[src/rtl/spi_sram_target.sv]
// spi_sram_target: SPI mode-0 responder that emulates a 23-series serial SRAM
// (READ/WRITE/RDMR/WRMR, sequential mode). SCLK/CE/SI are oversampled in the
// clk domain, and bytes are served through a byte-wide memory port.
module spi_sram_target #(
    parameter int         ADDR_W   = 23,
    parameter logic [7:0] MODE_RST = 8'h40
) (
    input  logic              clk,
    input  logic              reset,
    input  logic              sclk,
    input  logic              ce,
    input  logic              si,
    output logic              so,
    output logic [ADDR_W-1:0] mem_addr,
    output logic [7:0]        mem_wdata,
    output logic              mem_we,
    output logic              mem_re,
    input  logic [7:0]        mem_rdata,
    output logic              active,
    output logic              cmd_err
);

    typedef enum logic [2:0] {
        IDLE, CMD, ADDR, WR_DATA, RD_DATA, RDMR, WRMR, IGNORE
    } state_t;

    localparam logic [7:0] CMD_READ  = 8'h03;
    localparam logic [7:0] CMD_WRITE = 8'h02;
    localparam logic [7:0] CMD_RDMR  = 8'h05;
    localparam logic [7:0] CMD_WRMR  = 8'h01;

    // Synchronisers and edge-detect history.
    logic       sclk_s1, sclk_s2, sclk_d;
    logic       ce_s1, ce_s2;
    logic       si_s1, si_s2;
    logic [1:0] sync_ok;    // becomes all-ones once the synchronisers hold real pin values
    logic       armed;      // a deasserted ce has been seen since reset
    logic       rise, fall;

    // Transaction state.
    state_t            state, state_n;
    logic [2:0]        bit_cnt, bit_cnt_n;
    logic [1:0]        byte_cnt, byte_cnt_n;
    logic [ADDR_W-2:0] sh_in, sh_in_n;
    logic [7:0]        sh_out, sh_out_n;
    logic [ADDR_W-1:0] addr, addr_n;
    logic              is_read, is_read_n;
    logic [7:0]        pf_buf, pf_buf_n;
    logic [1:0]        rd_wait, rd_wait_n;   // countdown to the first read byte landing
    logic [1:0]        pf_wait, pf_wait_n;   // countdown to the prefetch byte landing
    logic              byte_done, byte_done_n;
    logic              seen_rise, seen_rise_n;
    logic [7:0]        mode_reg, mode_reg_n;
    logic              so_n, mem_we_n, mem_re_n, cmd_err_n;
    logic [ADDR_W-1:0] mem_addr_n;
    logic [7:0]        mem_wdata_n;

    logic [ADDR_W-1:0] shift_word;   // sh_in with the current si bit appended
    logic [7:0]        byte_in;

    assign rise       = sclk_s2 & ~sclk_d;
    assign fall       = ~sclk_s2 & sclk_d;
    assign active     = armed & ~ce_s2;
    assign shift_word = {sh_in, si_s2};
    assign byte_in    = shift_word[7:0];

    // Double-flop the SPI pins and track when a fresh transaction may start.
    always_ff @(posedge clk) begin
        // NOTE: every flop here uses <= so all registers update from pre-edge values.
        if (reset) begin
            sclk_s1 <= 1'b0;
            sclk_s2 <= 1'b0;
            sclk_d  <= 1'b0;
            ce_s1   <= 1'b1;
            ce_s2   <= 1'b1;
            si_s1   <= 1'b0;
            si_s2   <= 1'b0;
            sync_ok <= 2'b00;
            armed   <= 1'b0;
        end else begin
            sclk_s1 <= sclk;
            sclk_s2 <= sclk_s1;
            sclk_d  <= sclk_s2;
            ce_s1   <= ce;
            ce_s2   <= ce_s1;
            si_s1   <= si;
            si_s2   <= si_s1;
            sync_ok <= {sync_ok[0], 1'b1};
            armed   <= armed | (sync_ok[1] & ce_s2);
        end
    end

    // State and registered outputs.
    always_ff @(posedge clk) begin
        if (reset) begin
            state     <= IDLE;
            bit_cnt   <= '0;
            byte_cnt  <= '0;
            sh_in     <= '0;
            sh_out    <= '0;
            addr      <= '0;
            is_read   <= 1'b0;
            pf_buf    <= '0;
            rd_wait   <= '0;
            pf_wait   <= '0;
            byte_done <= 1'b0;
            seen_rise <= 1'b0;
            mode_reg  <= MODE_RST;
            so        <= 1'b0;
            mem_addr  <= '0;
            mem_wdata <= '0;
            mem_we    <= 1'b0;
            mem_re    <= 1'b0;
            cmd_err   <= 1'b0;
        end else begin
            state     <= state_n;
            bit_cnt   <= bit_cnt_n;
            byte_cnt  <= byte_cnt_n;
            sh_in     <= sh_in_n;
            sh_out    <= sh_out_n;
            addr      <= addr_n;
            is_read   <= is_read_n;
            pf_buf    <= pf_buf_n;
            rd_wait   <= rd_wait_n;
            pf_wait   <= pf_wait_n;
            byte_done <= byte_done_n;
            seen_rise <= seen_rise_n;
            mode_reg  <= mode_reg_n;
            so        <= so_n;
            mem_addr  <= mem_addr_n;
            mem_wdata <= mem_wdata_n;
            mem_we    <= mem_we_n;
            mem_re    <= mem_re_n;
            cmd_err   <= cmd_err_n;
        end
    end

    // Next-state, shifter and strobe logic.
    always_comb begin
        // NOTE: every signal gets its hold/idle value first so no path infers a latch.
        state_n     = state;
        bit_cnt_n   = bit_cnt;
        byte_cnt_n  = byte_cnt;
        sh_in_n     = sh_in;
        sh_out_n    = sh_out;
        addr_n      = addr;
        is_read_n   = is_read;
        pf_buf_n    = pf_buf;
        rd_wait_n   = rd_wait;
        pf_wait_n   = pf_wait;
        byte_done_n = byte_done;
        seen_rise_n = seen_rise;
        mode_reg_n  = mode_reg;
        so_n        = so;
        mem_addr_n  = mem_addr;
        mem_wdata_n = mem_wdata;
        mem_we_n    = 1'b0;
        mem_re_n    = 1'b0;
        cmd_err_n   = 1'b0;

        if (!active) begin
            // Deselected (or not yet re-armed after reset): drop everything in flight.
            state_n     = IDLE;
            bit_cnt_n   = '0;
            byte_cnt_n  = '0;
            rd_wait_n   = '0;
            pf_wait_n   = '0;
            byte_done_n = 1'b0;
            seen_rise_n = 1'b0;
            so_n        = 1'b0;
        end else begin
            case (state)
                IDLE: begin
                    so_n    = 1'b0;
                    state_n = CMD;
                end
                CMD: begin
                    so_n = 1'b0;
                    if (rise) begin
                        sh_in_n   = shift_word[ADDR_W-2:0];
                        bit_cnt_n = bit_cnt + 3'd1;
                        if (bit_cnt == 3'd7) begin
                            byte_cnt_n  = '0;
                            seen_rise_n = 1'b0;
                            byte_done_n = 1'b0;
                            case (byte_in)
                                CMD_READ:  begin state_n = ADDR; is_read_n = 1'b1; end
                                CMD_WRITE: begin state_n = ADDR; is_read_n = 1'b0; end
                                CMD_RDMR: begin
                                    state_n  = RDMR;
                                    sh_out_n = mode_reg;
                                    so_n     = mode_reg[7];
                                end
                                CMD_WRMR:  state_n = WRMR;
                                default: begin
                                    state_n   = IGNORE;
                                    cmd_err_n = 1'b1;
                                end
                            endcase
                        end
                    end
                end
                ADDR: begin
                    so_n = 1'b0;
                    if (rise) begin
                        sh_in_n   = shift_word[ADDR_W-2:0];
                        bit_cnt_n = bit_cnt + 3'd1;
                        if (bit_cnt == 3'd7) begin
                            byte_cnt_n = byte_cnt + 2'd1;
                            if (byte_cnt == 2'd2) begin
                                addr_n = shift_word;
                                if (is_read) begin
                                    state_n    = RD_DATA;
                                    mem_re_n   = 1'b1;
                                    mem_addr_n = shift_word;
                                    rd_wait_n  = 2'd2;
                                end else begin
                                    state_n = WR_DATA;
                                end
                            end
                        end
                    end
                end
                WR_DATA: begin
                    so_n = 1'b0;
                    if (rise) begin
                        sh_in_n   = shift_word[ADDR_W-2:0];
                        bit_cnt_n = bit_cnt + 3'd1;
                        if (bit_cnt == 3'd7) begin
                            mem_we_n    = 1'b1;
                            mem_addr_n  = addr;
                            mem_wdata_n = byte_in;
                            addr_n      = addr + ADDR_W'(1);
                        end
                    end
                end
                RD_DATA: begin
                    if (pf_wait == 2'd2) begin
                        pf_wait_n = 2'd1;
                    end else if (pf_wait == 2'd1) begin
                        pf_wait_n = 2'd0;
                        pf_buf_n  = mem_rdata;
                    end
                    if (rd_wait == 2'd2) begin
                        rd_wait_n = 2'd1;
                    end else if (rd_wait == 2'd1) begin
                        rd_wait_n  = 2'd0;
                        sh_out_n   = mem_rdata;
                        so_n       = mem_rdata[7];
                        mem_re_n   = 1'b1;
                        mem_addr_n = addr + ADDR_W'(1);
                        pf_wait_n  = 2'd2;
                    end
                    if (rise) begin
                        seen_rise_n = 1'b1;
                        bit_cnt_n   = bit_cnt + 3'd1;
                        if (bit_cnt == 3'd7) byte_done_n = 1'b1;
                    end else if (fall) begin
                        if (byte_done) begin
                            byte_done_n = 1'b0;
                            sh_out_n    = pf_buf;
                            so_n        = pf_buf[7];
                            addr_n      = addr + ADDR_W'(1);
                            mem_re_n    = 1'b1;
                            mem_addr_n  = addr + ADDR_W'(2);
                            pf_wait_n   = 2'd2;
                        end else if (seen_rise) begin
                            sh_out_n = {sh_out[6:0], 1'b0};
                            so_n     = sh_out[6];
                        end
                    end
                end
                RDMR: begin
                    if (rise) begin
                        seen_rise_n = 1'b1;
                        bit_cnt_n   = bit_cnt + 3'd1;
                        if (bit_cnt == 3'd7) byte_done_n = 1'b1;
                    end else if (fall) begin
                        if (byte_done) begin
                            byte_done_n = 1'b0;
                            sh_out_n    = mode_reg;
                            so_n        = mode_reg[7];
                        end else if (seen_rise) begin
                            sh_out_n = {sh_out[6:0], 1'b0};
                            so_n     = sh_out[6];
                        end
                    end
                end
                WRMR: begin
                    so_n = 1'b0;
                    if (rise) begin
                        sh_in_n   = shift_word[ADDR_W-2:0];
                        bit_cnt_n = bit_cnt + 3'd1;
                        if (bit_cnt == 3'd7) begin
                            mode_reg_n = byte_in;
                            state_n    = IGNORE;
                        end
                    end
                end
                default: begin
                    so_n = 1'b0;
                end
            endcase
        end
    end

endmodule

[config.mk]
export PLATFORM = ihp-sg13g2
export DESIGN_NAME = spi_sram_target
export DESIGN_NICKNAME = d
export VERILOG_FILES = /design/src/rtl/spi_sram_target.sv
export SDC_FILE = /design/constraint.sdc
export NUM_CORES = 1
export LEC_CHECK = 0
export BUFFER_PORTS_ARGS = -buffer_cell sg13g2_buf_2
export CAP_MARGIN = 10
export CORE_ASPECT_RATIO = 0.6
export CORE_MARGIN = 22
export CORE_UTILIZATION = 60
export CTS_BUF_LIST = sg13g2_buf_8
export DETAILED_ROUTE_END_ITERATION = 7
export GPL_TIMING_DRIVEN = 0
export PLACE_DENSITY = 0.88
export SLEW_MARGIN = 20
export SYNTH_ARGS = -nofsm -noshare
export SYNTH_HDL_FRONTEND = slang
export SYNTH_SLANG_ARGS = --single-unit
[constraint.sdc]
create_clock -name clk -period 1.81 [get_ports clk]
set_input_delay 0.0905 -clock clk [delete_from_list [all_inputs] [get_ports clk]]
set_output_delay 0.0905 -clock clk [all_outputs]
set_load 0.01 [all_outputs]
==> flow_summary.ini, run 1 <==
[outcome]
status = finished, violations left
failed_checks = fanout limit, setup timing

[floorplanning]
fp-row-count = 32
io-pin-count = 49
start_util = 0.606
die_h_um = 166
dieArea_mm2 = 0.0410
core_region_area_mm2 = 0.0246
die_w_um = 247
tapcell.inserted = 0

[critical_path]
crit_required_ns = 1.98
path_max_fanout = 8
crit_type = reg2reg
cp-start-kind = flip-flop
end_kind = flip-flop
cp.arrival_ns = 1.98

[timing]
fin_skew_ns = 0.0109
fin_ws_ns = -0.00748
setup_viol = 1
fmax_mhz = 550
hold_viol = 0
period_minus_slack_ns = 1.82
relSlewSlack = 0.837
drv_fanout = 1
tightest_slew_ns = 0.409
period_share = 1.00
slew_violations = 0
fin_setup_tns_ns = -0.00748

[power_and_ir_drop]
vdd_drop_max_v = 0.00716
leakage_nw = 497
pwr_density_cell_mw_per_mm2 = 375
total_power_w = 0.00693

[yosys]
yosys.area.top_type_share = 0.422
synth_seq_cells = 128
yosysSeqAreaShare = 0.422
yosys.area.top_type = dfrbpq_1
ys.flop_type = dfrbpq_1
synth.distinct_cells = 36
yosysWarnings = 1
synth_area_mm2 = 0.0149
ys_top_cells_by_area = dfrbpq_1 (42%), a21oi_1 (8.7%), nand2_1 (7.7%)
synthesis.instances = 1066
avgSynthCellArea_um2 = 14.0

[placed_design]
io_buffers = 47
gp_congestion = 0.582
hpwl_mm = 34.2

[clock_network]
clockBufferDepth = 3
numClockSinks = 128
htreeDepth = 5
clk_pin_slew_ns = 0.02
cts_tree = done
cts_buffers = 49
insertion_delay_ns = 0.30
root_buffer = buf_8

[min_path]
hold_path.class = in2reg

[routing]
final_antenna_net_count = 0
wire_per_inst_um = 32.8
wl_mm = 45.5
firstDrtPassIters = 5
drc = 0
drt_iter0_drc = 1039
via_per_inst = 6.94
vias = 9621

[final_layout]
area_growth_pct = 24.3
regArea_mm2 = 0.00627
fillerInstances = 1059
n_antenna_cell = 0
multi_input_area_mm2 = 0.00744
drive_above_1_share = 0.147
top_regs = addr (23), mem_addr (23), sh_in (22)
layout.nets = 1401

[run]
max_cap_violations = 0

[global_routing]
grt_remaining_overflow = 0
grtUsageTotal = 0.143
antenna_found_initial = 0
grt_pass1_vias = 9168
grt_pass1_wl_mm = 66.8
grt_max_degree = 17
==> power by group <==
group          internal (W)  switching (W)
clock               0.00198       0.000983
sequential          0.00384     0.00000484
combinational     0.0000384      0.0000936
==> cell usage in the layout, fill, tap and decap left out, drive strengths merged, types with 11 or more instances in the layout <==
master       netlist  final
nor3              52     52
nand2b            26     26
nor4              16     16
a21o              13     13
nand4             27     27
nor2              70     70
nor2b             26     26
dlygate4sd3        0     11
o21ai             90     90
a22oi             20     20
nand3             36     36
a221oi            24     24
xnor2             11     11
inv               24     24
and2              26     26
buf              123    305
a21oi            144    144
dfrbpq           128    128
tiehi              1    128
nand2            158    158
and3              12     12
==> worst max-delay path, cell delays in order, from the launching register on <==
cell and delay (ns):
dfrbpq_2 0.23, nor2b_2 0.17, nand4_1 0.15, buf_4 0.12, buf_2 0.13, o21ai_1 0.19, buf_1 0.13, nand2_2 0.10
buf_4 0.13, buf_4 0.11, o21ai_1 0.11, a21oi_1 0.10
==> synth_stat cells (6+ instances only) <==
library cell and instances:
nand4_1 27, nand3_1 36, and4_1 7, nor2b_1 24, buf_2 39, buf_1 73
mux2_1 6, nor3_1 49, xnor2_1 11, and2_1 26, o21ai_1 90, and3_1 12
inv_1 23, dfrbpq_1 128, nor2_1 70, or2_1 10, nand2_1 158, buf_4 9
a221oi_1 24, nand3b_1 6, a22oi_1 20, a21o_1 13, nand2b_1 26, nor4_1 13
a21oi_1 142
==> layer usage <==
| layer | routed length [um] | vias up | part of all wire | global-route usage |
|---|---|---|---|---|
| Metal4 | 5160 | 187 | 0.11 | 0.0204 |
| Metal2 | 17100 | 4221 | 0.37 | 0.288 |
| Metal3 | 20800 | 899 | 0.46 | 0.246 |
| Metal1 | - | 4314 | - | - |
| Metal5 | 2520 | - | 0.055 | 0.0203 |
==> final cells by class <==
class / instances / share of cell area
multi-input cells: 790 / 0.403
flip-flops and latches: 128 / 0.339
clock buffers: 49 / 0.0625
plain buffers: 122 / 0.0605
repair buffers: 145 / 0.0777
inverters: 24 / 0.00716
tie cells: 128 / 0.0502
==> final timing paths <==
check / start / to / slack, ns / cells after the start
worst max-delay path: sclk_s2 / addr[12] / -0.007 / 11
worst min-delay path: reset / mem_addr[12] / 0.12 / 4
worst max register to register: sclk_s2 / addr[12] / -0.007 / 11
worst min register to register: sync_ok[0] / sync_ok[1] / 0.25 / 1
==> stage by stage <==
step / setup slack, ns / util / instance area, um2 / instances / hold WS, ns
finish: -0.00748 / 0.753 / 18500 / 1386 / 0.115
global route: -0.0390 / 0.753 / 18500 / 1386 / 0.105
floorplan: 0.432 / - / 15800 / 1193 / 0.181
detailed placement: -0.347 / 0.684 / 16800 / 1318 / 0.248
CTS: 0.00665 / 0.743 / 18200 / 1382 / 0.0854
global placement: -0.0591 / 0.661 / 16200 / 1240 / 0.244
==> cells by family after synthesis <==
logic type,count (synthesis),share of synthesized area
AND/OR/NAND/NOR,480,0.284
AO/OA/AOI/OAI,291,0.193
buffers and inverters,147,0.0817
flip-flops,128,0.422
XOR/XNOR,13,0.0127
multiplexers,6,0.00732
other,1,0.000488
==> repair_timing <==
item,CTS,global route
setup endpoints to repair,65,78
setup buffers,4,5
hold endpoints to repair,11,0
hold buffers,11,0
resized for setup,30,44
pin swaps,5,10
cloned,0,0
Power figures use the tool's default switching activity.
==> inputs of run 2 (changes only) <==
Settings changed: CORE_ASPECT_RATIO 0.6 to 0.75.
==> flow_summary.ini, run 2 (synthesis gave the netlist of run 1 again) <==
[outcome]
status = finished, violations left
failed_checks = fanout limit

[timing]
setup_viol = 0
fin_setup_tns_ns = 0
tightest_slew_ns = 0.332
period_share = 0.995
fmax_mhz = 555
slew_violations = 0
hold_viol = 0
fin_ws_ns = 0.00951
fin_skew_ns = 0.00810
hold_ws_ns = 0.111
drv_fanout = 1
period_minus_slack_ns = 1.80
relSlewSlack = 0.867

[power_and_ir_drop]
leakage_nw = 458
vdd_drop_max_v = 0.00745
pwr_density_cell_mw_per_mm2 = 374

[critical_path]
path_max_fanout = 8
crit_slowest_cell = dfrbpq_1
crit_type = reg2reg
rrSetupSlack_ns = 0.01
path_common_cell = buf_2
reg2reg_from = state[2]
r2r_cells = 12
crit_required_ns = 1.99
end_kind = flip-flop
cp.arrival_ns = 1.98
path_cells = buf_2 -> nor2b_2 -> buf_2 -> buf_4 -> mux2_1 -> buf_2 -> buf_4 -> buf_2 -> buf_4 -> nor2_1 -> a221oi_1 -> a21oi_1
reg2reg_to = mem_addr[0]
cp-start-kind = flip-flop
slowest_delay_ns = 0.17

[min_path]
holdPathEnd = mem_addr[12]
min_delay_path_depth = 4
holdCritStartpoint = reset
hold_path.class = in2reg

[final_layout]
drive_above_1_share = 0.142
layout.nets = 1408
n_antenna_cell = 0
final_cell_mix = nand2_1 (156), a21oi_1 (142), buf_1 (134)
final_area_mm2 = 0.0185
area_growth_pct = 24.3
top_regs = addr (23), mem_addr (23), sh_in (22)
instances_no_fill = 1393
mostFrequentLayoutCell = nand2_1

[floorplanning]
fp-row-count = 35
die_w_um = 226
start_util = 0.620
io-pin-count = 49
die_h_um = 180
dieArea_mm2 = 0.0407
tapcell.inserted = 0
core_region_area_mm2 = 0.0240

[routing]
wl_mm = 44.4
via_per_inst = 6.88
wire_per_inst_um = 31.9
final_antenna_net_count = 0
firstDrtPassIters = 5
drc = 0
drt_iter0_drc = 1105
vias = 9581

[clock_network]
insertion_delay_ns = 0.31
numClockSinks = 128
clockBufferDepth = 3
htreeDepth = 5
clk_pin_slew_ns = 0.03
cts_tree = done
cts_buffers = 49
root_buffer = buf_8

[placed_design]
hpwl_mm = 33.2
io_buffers = 47
pre_cts_slack_ns = -0.351
placed_area_mm2 = 0.0168
gp_congestion = 0.560
dpl.cell_count = 1318

[global_routing]
grt_pass1_wl_mm = 65.5
grt_pass1_vias = 9049
grtUsageTotal = 0.141
antenna_found_initial = 0
grt_max_degree = 17
grt_remaining_overflow = 0

[run]
max_cap_violations = 0
==> run 2: power by group <==
part	switching, W	internal, W
registers	0.00000288	0.00384
clock network	0.000972	0.00198
logic	0.0000954	0.0000380
total	0.00107	0.00585
==> run 2: timing repair <==
item / in CTS / in global routing
cloned: 0 / 0
endpoints found under the setup margin: 59 / 56
setup buffers: 5 / 10
pin swaps: 6 / 6
resized for setup: 27 / 37
endpoints found under the hold margin: 11 / 0
hold buffers: 11 / 0
==> run 2: how the worst max path moves through the flow <==
stage | cells after the start | startpoint | to | slack [ns]
after global placement | 9 | sclk_s2 | sh_out[5] | -0.03
final | 12 | state[2] | mem_addr[0] | 0.01
after floorplan | 9 | sclk_s2 | sh_out[4] | 0.43
after global routing | 10 | byte_done | sh_out[5] | -0.04
after detailed placement | 11 | sclk_s2 | sh_out[5] | -0.35
after CTS | 11 | sclk_s2 | addr[20] | 0.0005
==> run 2: metal layers <==
layer	vias up	global-route usage	wire length, um
Metal1	4316	-	-
Metal4	187	0.0177	5510
Metal2	4151	0.304	17200
Metal5	-	0.0148	1910
Metal3	927	0.236	19800
==> run 2: final cells by class <==
class / instances / area (um2)
flip-flops and latches: 128 / 6270
fillers: 1054 / 5520
multi-input cells: 790 / 7430
repair buffers: 151 / 1460
clock buffers: 49 / 1160
inverters: 24 / 132
tie cells: 128 / 929
plain buffers: 123 / 1120
==> run 2: per-stage QoR <==
step / utilization / power, W
floorplan: - / 0.00393
global route: 0.770 / 0.00706
CTS: 0.760 / 0.00690
global placement: 0.676 / 0.00396
detailed placement: 0.699 / 0.00397
finish: 0.770 / 0.00692
==> run 2: critical path: cells and delay by family (launching register included) <==
family | cells | cell delay (ns)
AND/OR/NAND/NOR | 2 | 0.22
flip-flops | 1 | 0.17
AO/OA/AOI/OAI | 2 | 0.28
buffers and inverters | 7 | 0.89
multiplexers | 1 | 0.10
